The PDK used here is IHP SG13G2 with a modified .lib file: the timing, capacitance and power values were changed, while the .lef, .gds and wire RC files are unchanged. All results below are for the modified .lib, and differ from what the original PDK gives.

<file path="config.mk">
export PLATFORM = ihp-sg13g2
export DESIGN_NAME = receive_sd_response
export DESIGN_NICKNAME = d
export VERILOG_FILES = /design/src/rtl/sd_pkg.sv /design/src/rtl/receive_sd_response.sv
export SDC_FILE = /design/constraint.sdc
export NUM_CORES = 1
export LEC_CHECK = 0
export ABC_AREA = 1
export ABC_CLOCK_PERIOD_IN_PS = 2900
export BUFFER_PORTS_ARGS = -buffer_cell sg13g2_buf_4
export CORE_MARGIN = 17
export CORE_UTILIZATION = 30
export DETAILED_ROUTE_END_ITERATION = 6
export LIB_FILES = /design/modified/sg13g2_stdcell_typ_1p20V_25C.lib
export PLACE_DENSITY = 0.57
export SETUP_SLACK_MARGIN = 0.4
export SLEW_MARGIN = 20
export SYNTH_ARGS = -nofsm -noshare
export SYNTH_HDL_FRONTEND = slang
export SYNTH_SLANG_ARGS = --single-unit
</file>
<file path="constraint.sdc">
create_clock -name clock -period 2.9 [get_ports clock]
set_clock_uncertainty 0.1 [all_clocks]
set_input_delay 0.145 -clock clock [delete_from_list [all_inputs] [get_ports clock]]
set_output_delay 0.145 -clock clock [all_outputs]
set_load 0.05 [all_outputs]
</file>
<file path="src/rtl/sd_pkg.sv">
`default_nettype none
// ============================================================================
// Module   : sd_pkg
// Brief    : Shared constants for the SD command-path response receiver:
//            FSM encoding, response lengths, NCR default, R1 bit positions.
// Revision : 1.0 - initial release
// ============================================================================
package sd_pkg;

  // FSM state encoding
  localparam logic [1:0] ST_IDLE       = 2'd0;
  localparam logic [1:0] ST_WAIT_START = 2'd1;
  localparam logic [1:0] ST_SHIFT      = 2'd2;

  // Response lengths in bits (start bit included)
  localparam int R1_LEN   = 8;
  localparam int LONG_LEN = 40;

  // Default number of cycles to wait for a start bit (8 byte times)
  localparam int NCR_MAX_DEFAULT = 64;

  // R1 status bit positions
  localparam int R1_IDLE          = 0;
  localparam int R1_ERASE_RESET   = 1;
  localparam int R1_ILLEGAL_CMD   = 2;
  localparam int R1_CRC_ERR       = 3;
  localparam int R1_ERASE_SEQ_ERR = 4;
  localparam int R1_ADDR_ERR      = 5;
  localparam int R1_PARAM_ERR     = 6;

  // Insert one received bit as the new LSB. Short responses only ever use
  // the low byte so the upper bits are forced to zero.
  function automatic logic [LONG_LEN-1:0] shift_in(
    input logic [LONG_LEN-1:0] cur,
    input logic                is_long,
    input logic                b
  );
    if (is_long) begin
      return {cur[LONG_LEN-2:0], b};
    end
    return {{(LONG_LEN-R1_LEN){1'b0}}, cur[R1_LEN-2:0], b};
  endfunction

endpackage : sd_pkg
`default_nettype wire

</file>
<file path="src/rtl/receive_sd_response.sv">
`default_nettype none
// ============================================================================
// Module   : receive_sd_response
// Brief    : SPI-mode SD response receiver. After a command has been sent,
//            waits up to NCR_MAX cycles for a start bit on SDin, then
//            captures an R1 (8-bit) or R3/R7 (40-bit) response MSB-first.
// Revision : 1.0 - initial release
// ============================================================================
module receive_sd_response
  import sd_pkg::*;
#(
  parameter int NCR_MAX = NCR_MAX_DEFAULT,
  parameter int CNT_W   = 7
) (
  input  logic                clock,
  input  logic                reset,
  input  logic                start,
  input  logic                long_resp,
  input  logic                SDin,
  output logic                busy,
  output logic                done,
  output logic                timeout,
  output logic [LONG_LEN-1:0] response,
  output logic [7:0]          r1,
  output logic                r1_error
);

  localparam int               BIT_CNT_W = 6;
  localparam logic [CNT_W-1:0] NCR_LAST  = CNT_W'(NCR_MAX - 1);

  logic [1:0]           state_q,    state_d;
  logic                 mode_long_q, mode_long_d;
  logic [CNT_W-1:0]     wait_cnt_q, wait_cnt_d;
  logic [BIT_CNT_W-1:0] bit_cnt_q,  bit_cnt_d;
  logic [LONG_LEN-1:0]  response_q, response_d;
  logic                 busy_q,     busy_d;
  logic                 done_q,     done_d;
  logic                 timeout_q,  timeout_d;

  // Next-state logic: start-bit hunt with timeout, then bit-counted shift
  always_comb begin
    state_d     = state_q;
    mode_long_d = mode_long_q;
    wait_cnt_d  = wait_cnt_q;
    bit_cnt_d   = bit_cnt_q;
    response_d  = response_q;
    busy_d      = busy_q;
    done_d      = 1'b0;
    timeout_d   = timeout_q;

    case (state_q)
      ST_IDLE: begin
        if (start) begin
          mode_long_d = long_resp;
          response_d  = '0;
          timeout_d   = 1'b0;
          wait_cnt_d  = '0;
          busy_d      = 1'b1;
          state_d     = ST_WAIT_START;
        end
      end

      ST_WAIT_START: begin
        if (!SDin) begin
          // A low start bit wins even on the edge that would time out
          response_d = shift_in(response_q, mode_long_q, SDin);
          bit_cnt_d  = mode_long_q ? BIT_CNT_W'(LONG_LEN - 1)
                                   : BIT_CNT_W'(R1_LEN - 1);
          state_d    = ST_SHIFT;
        end else begin
          wait_cnt_d = wait_cnt_q + 1'b1;
          if (wait_cnt_q == NCR_LAST) begin
            response_d = '1;
            timeout_d  = 1'b1;
            done_d     = 1'b1;
            busy_d     = 1'b0;
            state_d    = ST_IDLE;
          end
        end
      end

      ST_SHIFT: begin
        // No framing check: whatever is on SDin is taken as data
        response_d = shift_in(response_q, mode_long_q, SDin);
        bit_cnt_d  = bit_cnt_q - 1'b1;
        if (bit_cnt_q == BIT_CNT_W'(1)) begin
          done_d    = 1'b1;
          timeout_d = 1'b0;
          busy_d    = 1'b0;
          state_d   = ST_IDLE;
        end
      end

      default: begin
        state_d = ST_IDLE;
        busy_d  = 1'b0;
      end
    endcase
  end

  // State and datapath registers, asynchronously cleared
  always_ff @(posedge clock or negedge reset) begin
    if (!reset) begin
      state_q     <= ST_IDLE;
      mode_long_q <= 1'b0;
      wait_cnt_q  <= '0;
      bit_cnt_q   <= '0;
      response_q  <= '0;
      busy_q      <= 1'b0;
      done_q      <= 1'b0;
      timeout_q   <= 1'b0;
    end else begin
      state_q     <= state_d;
      mode_long_q <= mode_long_d;
      wait_cnt_q  <= wait_cnt_d;
      bit_cnt_q   <= bit_cnt_d;
      response_q  <= response_d;
      busy_q      <= busy_d;
      done_q      <= done_d;
      timeout_q   <= timeout_d;
    end
  end

  // R1 sits in the top byte of a long response, else in the low byte
  always_comb begin
    r1 = mode_long_q ? response_q[LONG_LEN-1 -: 8] : response_q[7:0];
  end

  assign busy     = busy_q;
  assign done     = done_q;
  assign timeout  = timeout_q;
  assign response = response_q;
  assign r1_error = |r1[R1_PARAM_ERR:R1_ERASE_RESET];

endmodule : receive_sd_response
`default_nettype wire

</file>
<file path="ihp-sg13g2_excerpts/config.mk">
# From ihp-sg13g2/config.mk (excerpt)
# A value set with ?= is a default, which the design's own settings replace.
export DONT_USE_CELLS += \
sg13g2_lgcp_1 \
sg13g2_sighold \
sg13g2_slgcp_1 \
sg13g2_dfrbp_2
export CORE_MARGIN ?= 17.5
export PLACE_DENSITY ?= 0.65
export MIN_ROUTING_LAYER    ?= Metal2
export MAX_ROUTING_LAYER    ?= Metal5
</file>
<file path="ihp-sg13g2_excerpts/tech.lef">
# From ihp-sg13g2/lef/sg13g2_tech.lef (excerpt)
LAYER Metal2
  TYPE ROUTING ;
  DIRECTION VERTICAL ;
  PITCH 0.48 ;
  WIDTH 0.20 ;
END Metal2
LAYER Metal3
  TYPE ROUTING ;
  DIRECTION HORIZONTAL ;
  PITCH 0.42 ;
  WIDTH 0.20 ;
END Metal3
LAYER Metal4
  TYPE ROUTING ;
  DIRECTION VERTICAL ;
  PITCH 0.48 ;
  WIDTH 0.20 ;
END Metal4
LAYER Metal5
  TYPE ROUTING ;
  DIRECTION HORIZONTAL ;
  PITCH 0.42 ;
  WIDTH 0.20 ;
END Metal5
# From ihp-sg13g2/lef/sg13g2_stdcell.lef (excerpt)
SITE CoreSite
  CLASS CORE ;
  SIZE 0.48 BY 3.78 ;
END CoreSite
</file>
<file path="ihp-sg13g2_excerpts/setRC.tcl">
# From ihp-sg13g2/setRC.tcl (excerpt)
# kohm/um and pF/um, for estimates until the routed wires are extracted.
set_layer_rc -layer Metal2 -resistance 2.53519E-03 -capacitance 1.69121E-04
set_layer_rc -layer Metal3 -resistance 1.54329E-03 -capacitance 1.82832E-04
set_layer_rc -layer Metal4 -resistance 6.31424E-04 -capacitance 1.66454E-04
set_layer_rc -layer Metal5 -resistance 6.84051E-04 -capacitance 8.57431E-05
set_wire_rc -signal -resistance 2.07259E-03 -capacitance 1.73072E-04
set_wire_rc -clock -resistance 2.48603E-03 -capacitance 1.44812E-04
</file>
<file path="ihp-sg13g2_excerpts/modified/cells.lib">
/* modified .lib (not the original values) */
/* Excerpt of the modified library that the flow read. It holds, for a selection of cell families,
   the type with the most total area after synthesis (run 1). It also covers part of the worst setup
   path after layout (run 1). Some of that path's arcs have their delay table, with only the index
   points near the path's slews and loads. Of an arc's conditions, only those that set its delay on
   the path are kept. The other tables are samples, cut to their first index points. Other cells,
   attributes and tables are omitted. */
/* /design/modified/sg13g2_stdcell_typ_1p20V_25C.lib (modified) */
library (sg13g2_stdcell_typ_1p20V_25C) {
  delay_model : table_lookup;
  capacitive_load_unit (1,pf);
  leakage_power_unit : "1pW";
  time_unit : "1ns";
  voltage_unit : "1V";
  input_threshold_pct_fall : 50;
  input_threshold_pct_rise : 50;
  nom_voltage : 1.2;
  output_threshold_pct_fall : 50;
  output_threshold_pct_rise : 50;
  slew_lower_threshold_pct_fall : 20;
  slew_lower_threshold_pct_rise : 20;
  slew_upper_threshold_pct_fall : 80;
  slew_upper_threshold_pct_rise : 80;
  power_lut_template (POWER_7x7ds1) {
    variable_1 : input_transition_time;
    variable_2 : total_output_net_capacitance;
  }
  lu_table_template (TIMING_DELAY_7x7ds1) {
    variable_1 : input_net_transition;
    variable_2 : total_output_net_capacitance;
  }
  power_lut_template (passive_POWER_7x1ds1) {
    variable_1 : input_transition_time;
  }
  cell (sg13g2_a21o_1) {
    area : 12.7008;
    cell_leakage_power : 223.197;
    pin (X) {
      direction : "output";
      function : "((A1*A2)+B1)";
      max_capacitance : 0.3;
      timing () {
        related_pin : "A1";
        timing_sense : positive_unate;
        timing_type : combinational;
        cell_rise (TIMING_DELAY_7x7ds1) {
          index_1 ("0.0186, 0.0966");
          index_2 ("0.001, 0.0234");
          values ( \
            "0.0702688, 0.13177", \
            "0.101479, 0.163089" \
          );
        }
      }
      internal_power () {
        related_pin : "B1";
        rise_power (POWER_7x7ds1) {
          index_1 ("0.0186, 0.0966, 0.174");
          index_2 ("0.001, 0.0234, 0.039");
          values ( \
            "0.00595696, 0.0063536, 0.00635496", \
            "0.00561762, 0.00595424, 0.00608205", \
            "0.00562437, 0.00584855, 0.00586334" \
          );
        }
      }
    }
    pin (A1) {
      direction : "input";
      capacitance : 0.00274476;
      rise_capacitance : 0.00273708;
      fall_capacitance : 0.00275244;
    }
    pin (A2) {
      direction : "input";
      capacitance : 0.00283541;
      rise_capacitance : 0.0028799;
      fall_capacitance : 0.00279091;
    }
    pin (B1) {
      direction : "input";
      capacitance : 0.00265795;
      rise_capacitance : 0.00272292;
      fall_capacitance : 0.00259298;
    }
  }
  cell (sg13g2_buf_1) {
    area : 7.2576;
    cell_leakage_power : 101.492;
    pin (X) {
      direction : "output";
      function : "A";
      max_capacitance : 0.3;
      timing () {
        related_pin : "A";
        timing_sense : positive_unate;
        timing_type : combinational;
        cell_rise (TIMING_DELAY_7x7ds1) {
          index_1 ("0.0966, 0.174");
          index_2 ("0.0234, 0.039, 0.0648");
          values ( \
            "0.105952, 0.136941, 0.18793", \
            "0.121253, 0.152184, 0.203258" \
          );
        }
      }
    }
    pin (A) {
      direction : "input";
      capacitance : 0.00239919;
      rise_capacitance : 0.00243029;
      fall_capacitance : 0.00236809;
    }
  }
  cell (sg13g2_dfrbpq_1) {
    area : 48.9888;
    cell_leakage_power : 678.986;
    pin (Q) {
      direction : "output";
      function : "IQ";
      max_capacitance : 0.3;
      timing () {
        related_pin : "CLK";
        timing_sense : non_unate;
        timing_type : rising_edge;
        cell_fall (TIMING_DELAY_7x7ds1) {
          index_1 ("0.0186, 0.0966, 0.174");
          index_2 ("0.001, 0.0234");
          values ( \
            "0.114171, 0.154747", \
            "0.142002, 0.182671", \
            "0.160711, 0.201359" \
          );
        }
      }
    }
    pin (CLK) {
      direction : "input";
      capacitance : 0.00362828;
      rise_capacitance : 0.00388985;
      fall_capacitance : 0.00332312;
      internal_power () {
        rise_power (passive_POWER_7x1ds1) {
          index_1 ("0.0186, 0.0966, 0.174");
          values ( \
            "0.0181168, 0.0174832, 0.0175265" \
          );
        }
      }
    }
    pin (D) {
      direction : "input";
      capacitance : 0.0018597;
      rise_capacitance : 0.00184648;
      fall_capacitance : 0.00187293;
    }
    pin (RESET_B) {
      direction : "input";
      capacitance : 0.00666352;
      rise_capacitance : 0.00667653;
      fall_capacitance : 0.00665268;
    }
    ff (IQ,IQN) {
      clear : "RESET_B'";
      clocked_on : "CLK";
      next_state : "D";
    }
  }
  cell (sg13g2_inv_1) {
    area : 5.4432;
    cell_leakage_power : 44.1022;
    pin (Y) {
      direction : "output";
      function : "!(A)";
      max_capacitance : 0.3;
      timing () {
        related_pin : "A";
        timing_sense : negative_unate;
        timing_type : combinational;
        cell_rise (TIMING_DELAY_7x7ds1) {
          index_1 ("0.0186, 0.0966");
          index_2 ("0.001, 0.0234, 0.039");
          values ( \
            "0.0238551, 0.0984804, 0.148639", \
            "0.0462067, 0.14776, 0.199917" \
          );
        }
      }
    }
    pin (A) {
      direction : "input";
      capacitance : 0.0025807;
      rise_capacitance : 0.00262728;
      fall_capacitance : 0.00253414;
    }
  }
  cell (sg13g2_mux2_1) {
    area : 18.144;
    cell_leakage_power : 209.388;
    pin (X) {
      direction : "output";
      function : "(!S*A0)+(S*A1)";
      max_capacitance : 0.3;
      timing () {
        related_pin : "A0";
        timing_sense : positive_unate;
        timing_type : combinational;
        cell_rise (TIMING_DELAY_7x7ds1) {
          index_1 ("0.0186, 0.0966");
          index_2 ("0.001, 0.0234");
          values ( \
            "0.0847611, 0.160528", \
            "0.122863, 0.198986" \
          );
        }
      }
    }
    pin (A0) {
      direction : "input";
      capacitance : 0.00325324;
      rise_capacitance : 0.00330292;
      fall_capacitance : 0.00320355;
    }
    pin (A1) {
      direction : "input";
      capacitance : 0.00337499;
      rise_capacitance : 0.00342447;
      fall_capacitance : 0.00332551;
    }
    pin (S) {
      direction : "input";
      capacitance : 0.00590886;
      rise_capacitance : 0.00596301;
      fall_capacitance : 0.00585472;
    }
  }
  cell (sg13g2_nand2_1) {
    area : 7.2576;
    cell_leakage_power : 98.3072;
    pin (Y) {
      direction : "output";
      function : "!(A*B)";
      max_capacitance : 0.3;
      timing () {
        related_pin : "B";
        timing_sense : negative_unate;
        timing_type : combinational;
        cell_rise (TIMING_DELAY_7x7ds1) {
          index_1 ("0.0186, 0.0966, 0.174");
          index_2 ("0.001, 0.0234, 0.039, 0.0648");
          values ( \
            "0.0270087, 0.0920417, 0.136207, 0.209022", \
            "0.0532813, 0.136142, 0.181573, 0.254639", \
            "0.0672567, 0.171462, 0.221802, 0.297585" \
          );
        }
      }
      internal_power () {
        related_pin : "B";
        rise_power (POWER_7x7ds1) {
          index_1 ("0.0186, 0.0966, 0.174");
          index_2 ("0.001, 0.0234, 0.039");
          values ( \
            "0.00214833, 0.00231082, 0.00228364", \
            "0.00198032, 0.00216089, 0.00216662", \
            "0.00210844, 0.00209298, 0.00213385" \
          );
        }
      }
    }
    pin (A) {
      direction : "input";
      capacitance : 0.00297251;
      rise_capacitance : 0.00301547;
      fall_capacitance : 0.00292955;
    }
    pin (B) {
      direction : "input";
      capacitance : 0.00306746;
      rise_capacitance : 0.00318891;
      fall_capacitance : 0.00294601;
    }
  }
  cell (sg13g2_nor2_1) {
    area : 7.2576;
    cell_leakage_power : 72.1434;
    pin (Y) {
      direction : "output";
      function : "!(A+B)";
      max_capacitance : 0.3;
      timing () {
        related_pin : "A";
        timing_sense : negative_unate;
        timing_type : combinational;
        cell_rise (TIMING_DELAY_7x7ds1) {
          index_1 ("0.0186, 0.0966");
          index_2 ("0.0234, 0.039, 0.0648");
          values ( \
            "0.191938, 0.291593, 0.456076", \
            "0.226484, 0.326474, 0.491623" \
          );
        }
      }
    }
    pin (A) {
      direction : "input";
      capacitance : 0.00386166;
      rise_capacitance : 0.00382547;
      fall_capacitance : 0.00389786;
    }
    pin (B) {
      direction : "input";
      capacitance : 0.00370721;
      rise_capacitance : 0.00380082;
      fall_capacitance : 0.00361358;
    }
  }
  cell (sg13g2_o21ai_1) {
    area : 9.072;
    cell_leakage_power : 140.57;
    pin (Y) {
      direction : "output";
      function : "!((A1+A2)*B1)";
      max_capacitance : 0.3;
      timing () {
        related_pin : "B1";
        timing_sense : negative_unate;
        timing_type : combinational;
        when : "(!A1 * A2)";
        cell_fall (TIMING_DELAY_7x7ds1) {
          index_1 ("0.174, 0.3294, 0.6408");
          index_2 ("0.001, 0.0234");
          values ( \
            "0.0623565, 0.198658", \
            "0.0764785, 0.250706", \
            "0.0946925, 0.325776" \
          );
        }
      }
    }
    pin (A1) {
      direction : "input";
      capacitance : 0.00337155;
      rise_capacitance : 0.00346418;
      fall_capacitance : 0.00327892;
    }
    pin (A2) {
      direction : "input";
      capacitance : 0.0033406;
      rise_capacitance : 0.00352754;
      fall_capacitance : 0.00315366;
    }
    pin (B1) {
      direction : "input";
      capacitance : 0.00320963;
      rise_capacitance : 0.00329962;
      fall_capacitance : 0.00311964;
    }
  }
  cell (sg13g2_or2_1) {
    area : 9.072;
    cell_leakage_power : 86.1713;
    pin (X) {
      direction : "output";
      function : "(A+B)";
      max_capacitance : 0.3;
      timing () {
        related_pin : "A";
        timing_sense : positive_unate;
        timing_type : combinational;
        cell_rise (TIMING_DELAY_7x7ds1) {
          index_1 ("0.0186, 0.0966");
          index_2 ("0.001, 0.0234, 0.039");
          values ( \
            "0.0377657, 0.0819685, 0.111069", \
            "0.0626654, 0.107219, 0.136354" \
          );
        }
      }
    }
    pin (A) {
      direction : "input";
      capacitance : 0.00288844;
      rise_capacitance : 0.00287738;
      fall_capacitance : 0.00289948;
    }
    pin (B) {
      direction : "input";
      capacitance : 0.00268763;
      rise_capacitance : 0.00274828;
      fall_capacitance : 0.00262697;
    }
  }
}
</file>
Results with the modified .lib:
# --- The excerpt's cells in the synthesized netlist (run 1) ---
synth_cells_by_type:
  columns: ["cell", "count", "area_um2"]
  rows:
  - ["dfrbpq_1", 59, 2890.3]
  - ["nand2_1", 125, 907.2]
  - ["a21o_1", 23, 292.1]
  - ["inv_1", 30, 163.3]
  - ["o21ai_1", 17, 154.2]
  - ["buf_1", 15, 108.9]
  - ["nor2_1", 10, 72.6]
  - ["mux2_1", 2, 36.3]
  - ["or2_1", 3, 27.2]
  - ["types not in the excerpt (14)", 74, 711.0]
  - ["total", 358, 5363.1]

# --- Slew, load and delay along the final worst setup path (run 1) ---
# Loads are pin plus wire capacitance. Wire resistance can move a delay away from a plain table lookup.
layout_path_start:
  path_type: "reg2reg"
  launch_clock_arrival_ns: 0.2298
layout_arcs:
  columns: ["cell", "pins", "edge_in_out", "wire_delay_in_ns", "input_slew_ns", "load_cap_pF", "cell_delay_ns"]
  rows:
  - ["dfrbpq_1", "CLK->Q", "rise->fall", 0.0000, 0.0216, 0.0128, 0.1366]
  - ["inv_1", "A->Y", "fall->rise", 0.0002, 0.0353, 0.0114, 0.0660]
  - ["nor2_2", "B->Y", "rise->fall", 0.0000, 0.0642, 0.0309, 0.0890]
  - ["nor2_1", "A->Y", "fall->rise", 0.0002, 0.0709, 0.0325, 0.2732]
  - ["o21ai_1", "B1->Y", "rise->fall", 0.0003, 0.3082, 0.0079, 0.1263]
  - ["nand2_1", "B->Y", "fall->rise", 0.0000, 0.1035, 0.0357, 0.1752]
  - ["buf_1", "A->X", "rise->rise", 0.0005, 0.1626, 0.0368, 0.1451]
  - ["buf_1", "A->X", "rise->rise", 0.0005, 0.1105, 0.0355, 0.1325]
  - ["nand2_1", "A->Y", "rise->fall", 0.0002, 0.1066, 0.0039, 0.0711]
  - ["nand2_1", "A->Y", "fall->rise", 0.0000, 0.0504, 0.0038, 0.0412]
layout_path_end:
  arrival_time_ns: 1.4880
  t_required_ns: 2.9435
  path_slack_ns: 1.4555

Results with the modified .lib:
==> metrics.txt, run 1 <==
Synth Instances roughly 360; worst path arrival time approximately 1.5 ns; number of global-route vias before repair approximately 2,800; Final Hold Viols 0; WL final between 10,000 and 15,000 um; setup TNS 0 ns; Hold Crit Depth 3; max-fanout violation count 1; WS Path Type flop to flop; Routed Antenna Nets 0; Clock Sinks 59; GR peak layer Metal2; synth-to-layout area growth 26.8%; unrepaired setup endpoints after global routing false; dominant synthesized flop cell dfrbpq_1; CP endpoint kind flop; status finished with violations; GRT Total Usage approximately 5.4%; synthesized flop and latch total between 50 and 60; Max VDD drop between 10 and 15 mV; reg2reg path depth 9; Num CTS Buffers 17; RR Endpoint response[21]; share of cells above drive strength 1 between 10% and 20%; worst hold start start; io pins 57; DR DRC count 0; CP delay by family, top simple AND/OR/NAND/NOR gates; worst slew pin tran 0.308 ns; period utilization 49.8%; detailed-route vias per instance roughly 5.7; Lkg Pwr between 500 and 600 nW; Synth warnings 1; Root Driver buf_4; initial core utilization a little under a third; Buf/Inv on CP 3; H-Tree Depth 4; core area between 15,000 and 20,000 sq um; Metal3 track demand over resource between 8 and 9%; DIE HEIGHT between 150 and 200 um; max_cap viols 0; Worst path most repeated cell nand2_1; largest net degree at the start of global routing 17; CTS tree done; Hold Crit Class input pin to flop; hpwl dp between 8000 and 9000 um; Via Count between 2,000 and 3,000; fin nets 457; Mapped Nets between 300 and 400; RR Startpoint state_q[1]; # diodes 0; Final setup viols 0; Seq/Total Area, Yosys 53.9%; WHS Endpoint state_q[0]; Rel. slew slack about 88%; chip width around 170 um; DRT iter0 DRCs ~130; DIE AREA approximately 28,000 sq um; Metal4 GRT Util 0%; wire per inst 23.6 um; first-pass GRT wire length 17,500 um; Post-synth top cells nand2_1, dfrbpq_1, inv_1, nand3_1, a21o_1; Final Slew Violations 0; violated checks fanout limit; Yosys top cell area share a little over half; Pre-antenna DRT Iters 4; PwrDens about 390 nW/um^2; post-synth top area cell dfrbpq_1; fin crit period 1.44 ns; most frequent cell after synthesis nand2_1; Startpoint Class flop; Row Count 34; # Taps 0; Max Root-Sink Buffers 2; GRT overflow 0; Netlist cell types 23; GPL Wtd Cong roughly 0.47; worst-path maximum fanout 8; crit-path cells inv_1, nor2_2, nor2_1, o21ai_1, nand2_1, buf_1, buf_1, nand2_1, nand2_1; Max Clock Freq 692 MHz; CP required 2.94 ns; syn_area_per_cell between 10 and 15 sq um; Clock Latency Late Sink between 0.2 and 0.25 ns; Layout Utilization between 30% and 40%; slowest cell on the critical path nor2_1; grt Metal2 use 13.3%; Clock Pin Slew Worst Setup and Hold Paths 0.02 ns; post-CTS sizing 0; most area-consuming cells after synthesis dfrbpq_1, nand2_1, a21o_1; antenna violations before repair 0; Netlist Area Pre-Place 5360 sq um; r2r setup slk around 1.5 ns; port buffer count 56; worst stage delay on the critical path about 0.27 ns
==> registers in the layout (all words and copies together) (netlist names) <==
name,cells
bit_cnt_q,6
busy,1
done,1
mode_long_q,1
response,40
state_q,2
timeout,1
wait_cnt_q,7
==> per-stage QoR <==
stage          hold slack, ns  setup slack [ns]  area [sq um]  power, mW  instances
6_report               0.0846              1.46          6800       2.63        455
5_1_grt                0.0895              1.28          6800       2.69        455
4_1_cts                0.0821              1.45          6800       2.64        455
3_5_place_dp            0.127              1.46          6290       1.86        430
3_3_place_gp            0.129              1.50          6290       1.86        430
2_1_floorplan           0.111              1.51          5360       1.83        358
==> routing by layer <==
layer   wire [um]  part of all wire (%)
Metal5          0                     0
Metal4        102                  0.95
Metal3       5000                    47
Metal2       5630                    52
==> what timing repair did <==
action / 4_1_cts / 5_1_grt
setup buffers: 0 / 0
hold buffers: 3 / 0
endpoints found under the hold margin: 7 / 0
==> worst min-delay path, delay by kind of cell <==
kind          cells  cell delay [ns]
simple gates      2             0.20
buf+inv           1             0.04
==> how the worst max path moves through the flow <==
stage                           start      endpoint  slack [ns]  cells past startpoint
final                      state_q[1]  response[21]        1.46                      9
after global routing       state_q[1]  response[17]        1.28                      9
after CTS                  state_q[1]  response[21]        1.45                      9
after detailed placement   state_q[1]  response[17]        1.46                      9
after global placement     state_q[1]  response[17]        1.50                      9
after floorplan           response[5]      r1_error        1.51                      4
==> placed cells by master (no fill, tap or decap) <==
cell,n
nor4_1,1
or3_1,2
o21ai_1,17
dlygate4sd3_1,3
nand3b_1,1
or4_1,1
a22oi_1,7
inv_2,1
nand3_1,30
nor2b_1,2
inv_4,1
a21o_1,23
or2_1,3
nor2_1,10
dfrbpq_1,59
nor2_2,3
nand2_1,125
nand2_2,2
buf_1,35
a21oi_1,18
mux2_1,2
buf_4,62
nand2b_1,1
buf_8,16
inv_1,30
==> logic make-up (layout without fill, tap and decap cells) <==
family                 Yosys count  after routing  share of synthesized area, %
AO/OA/AOI/OAI                   65             65                          12.8
buffers and inverters           51            148                          6.09
flip-flops                      59             59                          53.9
multiplexers                     2              2                         0.677
AND/OR/NAND/NOR                181            181                          26.6
==> cell type report <==
type                            count  area [sq um]
Timing Repair Buffer               94          1120
Fill cell                        1104         10300
Multi-Input combinational cell    248          2150
Sequential cell                    59          2890
Inverter                           32           181
Clock buffer                       22           464
==> power breakdown <==
group | switching (mW) | internal (mW) | total [mW]
combinational | 0.0413 | 0.0225 | 0.0638
sequential | 0.00404 | 1.78 | 1.79
clock | 0.274 | 0.502 | 0.777
Power figures use the tool's default switching activity.
==> run 2, diff against run 1 <==
--- a/config.mk
+++ b/config.mk
@@ -6,13 +6,13 @@
 export NUM_CORES = 1
 export LEC_CHECK = 0
 export ABC_AREA = 1
-export ABC_CLOCK_PERIOD_IN_PS = 2900
+export ABC_CLOCK_PERIOD_IN_PS = 1250
 export BUFFER_PORTS_ARGS = -buffer_cell sg13g2_buf_4
 export CORE_MARGIN = 17
 export CORE_UTILIZATION = 30
 export DETAILED_ROUTE_END_ITERATION = 6
 export LIB_FILES = /design/modified/sg13g2_stdcell_typ_1p20V_25C.lib
-export PLACE_DENSITY = 0.57
+export PLACE_DENSITY = 0.59
 export SETUP_SLACK_MARGIN = 0.4
 export SLEW_MARGIN = 20
 export SYNTH_ARGS = -nofsm -noshare
==> constraint.sdc (replaced) <==
create_clock -name clock -period 1.25 [get_ports clock]
set_clock_uncertainty 0.1 [all_clocks]
set_input_delay 0.0625 -clock clock [delete_from_list [all_inputs] [get_ports clock]]
set_output_delay 0.0625 -clock clock [all_outputs]
set_load 0.05 [all_outputs]
Results with the modified .lib:
==> run 2 against run 1 <==
Net effect:
- the run still ends with fanout limit unresolved
- largest cell class unchanged
- first-iteration DRC count rose by 9.4%
- design area increased by 21%
- critical path type is now flop to output port
- setup slack got worse by 1.3 ns
- via count is 12% higher
- largest power group unchanged
- register-to-register slack got worse by 1.3 ns
- sequential cell count did not move
==> metrics.txt, run 2 (same netlist as run 1, synthesis figures left out) <==
status finished with violations; violated checks fanout limit; period utilization between 80% and 90%; slowest cell on the critical path nor4_2; max-fanout violation count 1 (unchanged); CP endpoint kind output port; GRT Total Usage 6.03% (+0.58 points); Rel. slew slack 92.3% (+4.6 points); fin crit period around 1.1 ns; synth-to-layout area growth 53.4%; worst slew pin tran 0.192 ns (-0.116 ns); Cell Area, Placed 6700 sq um (+6.6%); hpwl dp 8750 um (+6.7%); H-Tree Depth 4 (unchanged); Final Cell Area 8230 sq um (+21%); CP required 1.09 ns (-1.85 ns); Root Driver buf_4; largest net degree at the start of global routing 17 (unchanged); Final Hold Viols 0 (unchanged); wire per inst 23.0 um (-2.6%); commonest non-fill, non-tap cells in the layout nand2_1, buf_4, buf_1; commonest non-fill, non-tap cell in the layout nand2_1; port buffer count 56 (unchanged); Register Area 2910 sq um (+0.75%); share of cells above drive strength 1 42.5% (+24 points); Clock Pin Slew Worst Setup and Hold Paths 0.02 ns (about the same); unrepaired setup endpoints after global routing true; Pre-antenna DRT Iters 4 (unchanged); max reg flops 40 (unchanged); Final setup viols 0 (unchanged); crit-path cells buf_8, o21ai_1, nor4_2, nand2_2, buf_8; Routed Antenna Nets 0 (unchanged); Via Count 2,899 (+12%); Hold Crit Class flop to flop; # Taps 0 (unchanged); max_cap viols 0 (unchanged); Max Clock Freq approximately 930 MHz; Final Slew Violations 0 (unchanged); io pins 57 (unchanged); # diodes 0 (unchanged); number of global-route vias before repair 2,979 (+6.9%); Max Root-Sink Buffers 2 (unchanged); area of the multi-input gates 2410 sq um (+12%); GPL Wtd Cong 0.459 (-2.6%); WS Path Type flop to output port; Clock Latency Late Sink 0.23 ns (about the same); Startpoint Class flop; worst-path maximum fanout 8 (unchanged); Clock Sinks 59 (unchanged); detailed-route vias per instance 5.38 (-5.8%); Row Count 34 (unchanged); DRT iter0 DRCs 139 (+9.4%); fin nets 532 (+16%); first-pass GRT wire length 19,300 um (+10%); Worst path most repeated cell buf_8; PwrDens 757 nW/um^2 (+96%); DIE HEIGHT 168 um (unchanged); chip width 168 um (unchanged); CP delay by family, top simple AND/OR/NAND/NOR gates; setup TNS 0 ns (unchanged); Buf/Inv on CP 2 (-1); Lkg Pwr 554 nW (-6.9%); Fillers 994 (-10%); DR DRC count 0 (unchanged); CTS tree done; GRT overflow 0 (unchanged); worst stage delay on the critical path 0.19 ns (-0.08 ns); WL final 12,400 um (+15%); worst path arrival time 0.91 ns (-0.58 ns); Max VDD drop 33.7 mV (+190%); core area 17,100 sq um (unchanged); antenna violations before repair 0 (unchanged); initial core utilization 31.4% (unchanged); Num CTS Buffers 17 (unchanged); DIE AREA 28,100 sq um (unchanged)
-- run 2: what timing repair did --
action	4_1_cts	5_1_grt
gates resized for setup	62	31
endpoints found under the hold margin	18	2
setup buffers	46	14
pin swaps	28	29
hold buffers	3	1
endpoints found under the setup margin	66	67
-- run 2: metrics by stage --
step | instances | hold WS (ns) | power [mW] | utilization, % | setup WS [ns]
5_1_grt | 539 | 0.121 | 6.38 | 48.1 | 0.102
3_3_place_gp | 443 | 0.115 | 4.33 | 39.1 | 0.137
6_report | 539 | 0.133 | 6.23 | 48.1 | 0.174
2_1_floorplan | 358 | 0.0343 | 4.25 | - | 0.0634
4_1_cts | 524 | 0.00904 | 6.26 | 46.3 | 0.164
3_5_place_dp | 444 | 0.113 | 4.34 | 39.2 | 0.106
-- run 2: where the power goes --
group	total, mW	internal (mW)	switching [mW]
Sequential	4.16	4.15	0.0113
Combinational	0.162	0.0624	0.0992
Clock	1.91	1.25	0.654
Total	6.23	5.46	0.764
-- run 2: final timing paths --
kind	startpoint	end	slack, ns	cells after the start
max	mode_long_q	r1_error	0.17	5
min	wait_cnt_q[4]	wait_cnt_q[4]	0.13	2
max reg2reg	wait_cnt_q[1]	response[32]	0.20	10
min reg2reg	wait_cnt_q[4]	wait_cnt_q[4]	0.13	2
max in group asynchronous	reset	done	0.56	4
min in group asynchronous	reset	state_q[0]	0.14	2
-- run 2: area by class of cell --
| type | count | area share (%) |
|---|---|---|
| clock buffer | 31 | 6.44 |
| inverter | 32 | 2.80 |
| sequential | 59 | 35.4 |
| timing repair buffer | 169 | 26.0 |
| multi-input combinational | 248 | 29.3 |
-- run 2: metal layers --
| layer | up-vias | track usage [%] | routed length, um |
|---|---|---|---|
| Metal1 | 1558 | - | - |
| Metal2 | 1297 | 15.8 | 7160 |
| Metal3 | 44 | 9.07 | 5010 |
| Metal4 | 0 | 0 | 215 |
| Metal5 | - | 0 | 0 |
-- run 2: tightest hold or removal path, stage by stage, from the launching register on --
cell	delay [ns]
dfrbpq_1	0.13
a21oi_2	0.04
nor2_2	0.03
==> run 3, diff against run 2 <==
--- a/config.mk
+++ b/config.mk
@@ -11,9 +11,10 @@
 export CORE_MARGIN = 17
 export CORE_UTILIZATION = 30
 export DETAILED_ROUTE_END_ITERATION = 6
+export GPL_TIMING_DRIVEN = 0
 export LIB_FILES = /design/modified/sg13g2_stdcell_typ_1p20V_25C.lib
 export PLACE_DENSITY = 0.59
-export SETUP_SLACK_MARGIN = 0.4
+export SETUP_SLACK_MARGIN = 0.15
 export SLEW_MARGIN = 20
 export SYNTH_ARGS = -nofsm -noshare
 export SYNTH_HDL_FRONTEND = slang
Results with the modified .lib:
==> run 3 against run 2 <==
Net effect:
- first-iteration DRC count rose by 42%
- core utilization fell by 2.1 points
- the flow still finishes with violations (fanout limit)
- global-route usage rose by 0.33 points
- total power rose by 0.36%
- clock power barely moved
==> metrics.txt, run 3 (same netlist as run 1, synthesis figures left out) <==
first-pass GRT wire length 20,100 um (+3.6%); GRT overflow 0 (unchanged); Clock Sinks 59 (unchanged); commonest non-fill, non-tap cell in the layout nand2_1; fin crit period 1.15 ns (+0.0715 ns); Pre-antenna DRT Iters 4 (unchanged); worst path arrival time 0.98 ns (+0.07 ns); hpwl dp 9290 um (+6.2%); max reg flops 40 (unchanged); CP required 1.09 ns (about the same); commonest non-fill, non-tap cells in the layout nand2_1, buf_4, buf_1; GR peak layer Metal2; io pins 57 (unchanged); H-Tree Depth 4 (unchanged); Row Count 34 (unchanged); reg2reg path depth 13 (+3); number of global-route vias before repair 3,017 (+1.3%); Hold Crit Class input pin to flop; largest net degree at the start of global routing 17 (unchanged); initial core utilization 31.4% (unchanged); Num CTS Buffers 17 (unchanged); worst-path maximum fanout 6 (-2); CTS tree done; PwrDens 794 nW/um^2 (+4.8%); RR Startpoint wait_cnt_q[1]; Via Count 2,989 (+3.1%); synth-to-layout area growth 46.8%; WL final 13,200 um (+6.2%); max-fanout violation count 1 (unchanged); chip width 168 um (unchanged); GRT Total Usage 6.35% (+0.33 points); CP endpoint kind output port; status finished with violations; Rel. slew slack 91.7% (-0.62 points); DR DRC count 0 (unchanged); fin nets 522 (-1.9%); unrepaired setup endpoints after global routing true; Routed Antenna Nets 0 (unchanged); WS Path Type flop to output port; worst slew pin tran 0.208 ns (+0.0157 ns); Hold WS 0.00969 ns (-0.123 ns); Max VDD drop 15.4 mV (-54%); grt Metal2 use 16.1% (+0.26 points); DIE HEIGHT 168 um (unchanged); Max Clock Freq 872 MHz (-6.2%); port buffer count 56 (unchanged); antenna violations before repair 0 (unchanged); violated checks fanout limit; Root Driver buf_4; Clock Latency Late Sink 0.23 ns (about the same); WHS Endpoint wait_cnt_q[4]; DRT iter0 DRCs 197 (+42%); DIE AREA 28,100 sq um (unchanged); Max Root-Sink Buffers 2 (unchanged); period utilization 91.8% (+5.7 points); # diodes 0 (unchanged); Metal4 GRT Util 0.242% (+0.24 points); r2r setup slk 0.17 ns (-0.03 ns); # Taps 0 (unchanged); share of cells above drive strength 1 31.0% (-11 points); max_cap viols 0 (unchanged); Startpoint Class flop; setup TNS 0 ns (unchanged); Hold Crit Depth 5 (+3); detailed-route vias per instance 5.65 (+5.1%); worst hold start start; GPL Wtd Cong 0.490 (+6.7%); Final Slew Violations 0 (unchanged); Lkg Pwr 562 nW (+1.4%); Clock Pin Slew Worst Setup and Hold Paths 0.02 ns (about the same); RR Endpoint wait_cnt_q[5]; Final setup viols 0 (unchanged); wire per inst 24.9 um (+8.2%); Metal3 track demand over resource 9.83% (+0.76 points); Final Hold Viols 0 (unchanged); Layout Utilization 46.1% (-2.1 points); core area 17,100 sq um (unchanged)
[run 3: cell types whose count changed in the layout (fill, tap and decap cells not counted), moves of 3 or more]
cell	before	now
buf_8	40	33
dfrbpq_2	12	9
inv_1	17	23
inv_4	5	2
dfrbpq_1	47	50
a21oi_1	12	17
nand2_1	71	117
a21oi_2	6	1
buf_1	67	60
nand2_2	56	10
[run 3: where the power goes]
part / total (mW) / switching (mW) / internal (mW)
combinational: 0.172 / 0.106 / 0.0661
clock: 1.92 / 0.672 / 1.25
sequential: 4.16 / 0.00980 / 4.15
total: 6.25 / 0.788 / 5.46
[run 3: metal layers]
metal,up-vias,routed length [um],share of wire [%]
Metal3,103,5480,42
Metal1,1537,-,-
Metal2,1345,7040,53
Metal5,-,6,0.046
Metal4,4,636,4.8
[run 3: layout make-up]
class / instances / area (sq um)
multi-input combinational: 248 / 2210
fill: 1030 / 9210
clock buffer: 31 / 530
buffer: 19 / 272
inverter: 32 / 198
timing repair buffer: 140 / 1760
sequential: 59 / 2910
[run 3: worst max path at each step]
stage	from	end	slack [ns]
floorplan	response[2]	r1_error	0.06
global placement	state_q[0]	done	-0.05
detailed placement	state_q[0]	wait_cnt_q[6]	-0.26
CTS	mode_long_q	r1[5]	0.13
global route	mode_long_q	r1_error	0.05
finish	mode_long_q	r1_error	0.10
[run 3: metrics by stage]
| step | instances | area (sq um) | total power, mW | setup slack (ns) |
|---|---|---|---|---|
| after floorplan | 358 | 5400 | 4.25 | 0.0634 |
| after global placement | 414 | 6210 | 4.32 | -0.0534 |
| after detailed placement | 445 | 6440 | 4.33 | -0.261 |
| after CTS | 506 | 7460 | 6.27 | 0.127 |
| after global routing | 529 | 7870 | 6.37 | 0.0471 |
| final | 529 | 7870 | 6.25 | 0.103 |
[run 3: worst max-delay path: stages (launching register included)]
cell and delay (ns):
dfrbpq_2 0.14, buf_8 0.05, buf_16 0.04, buf_16 0.04, o21ai_1 0.07, buf_2 0.07, nor4_2 0.18, nand2_2 0.09
buf_8 0.07
[run 3: timing repair]
action,4_1_cts,5_1_grt
resized for setup,45,54
endpoints found under the hold margin,5,0
setup buffers,27,23
endpoints found under the setup margin,56,54
pin swaps,13,21
hold buffers,3,0
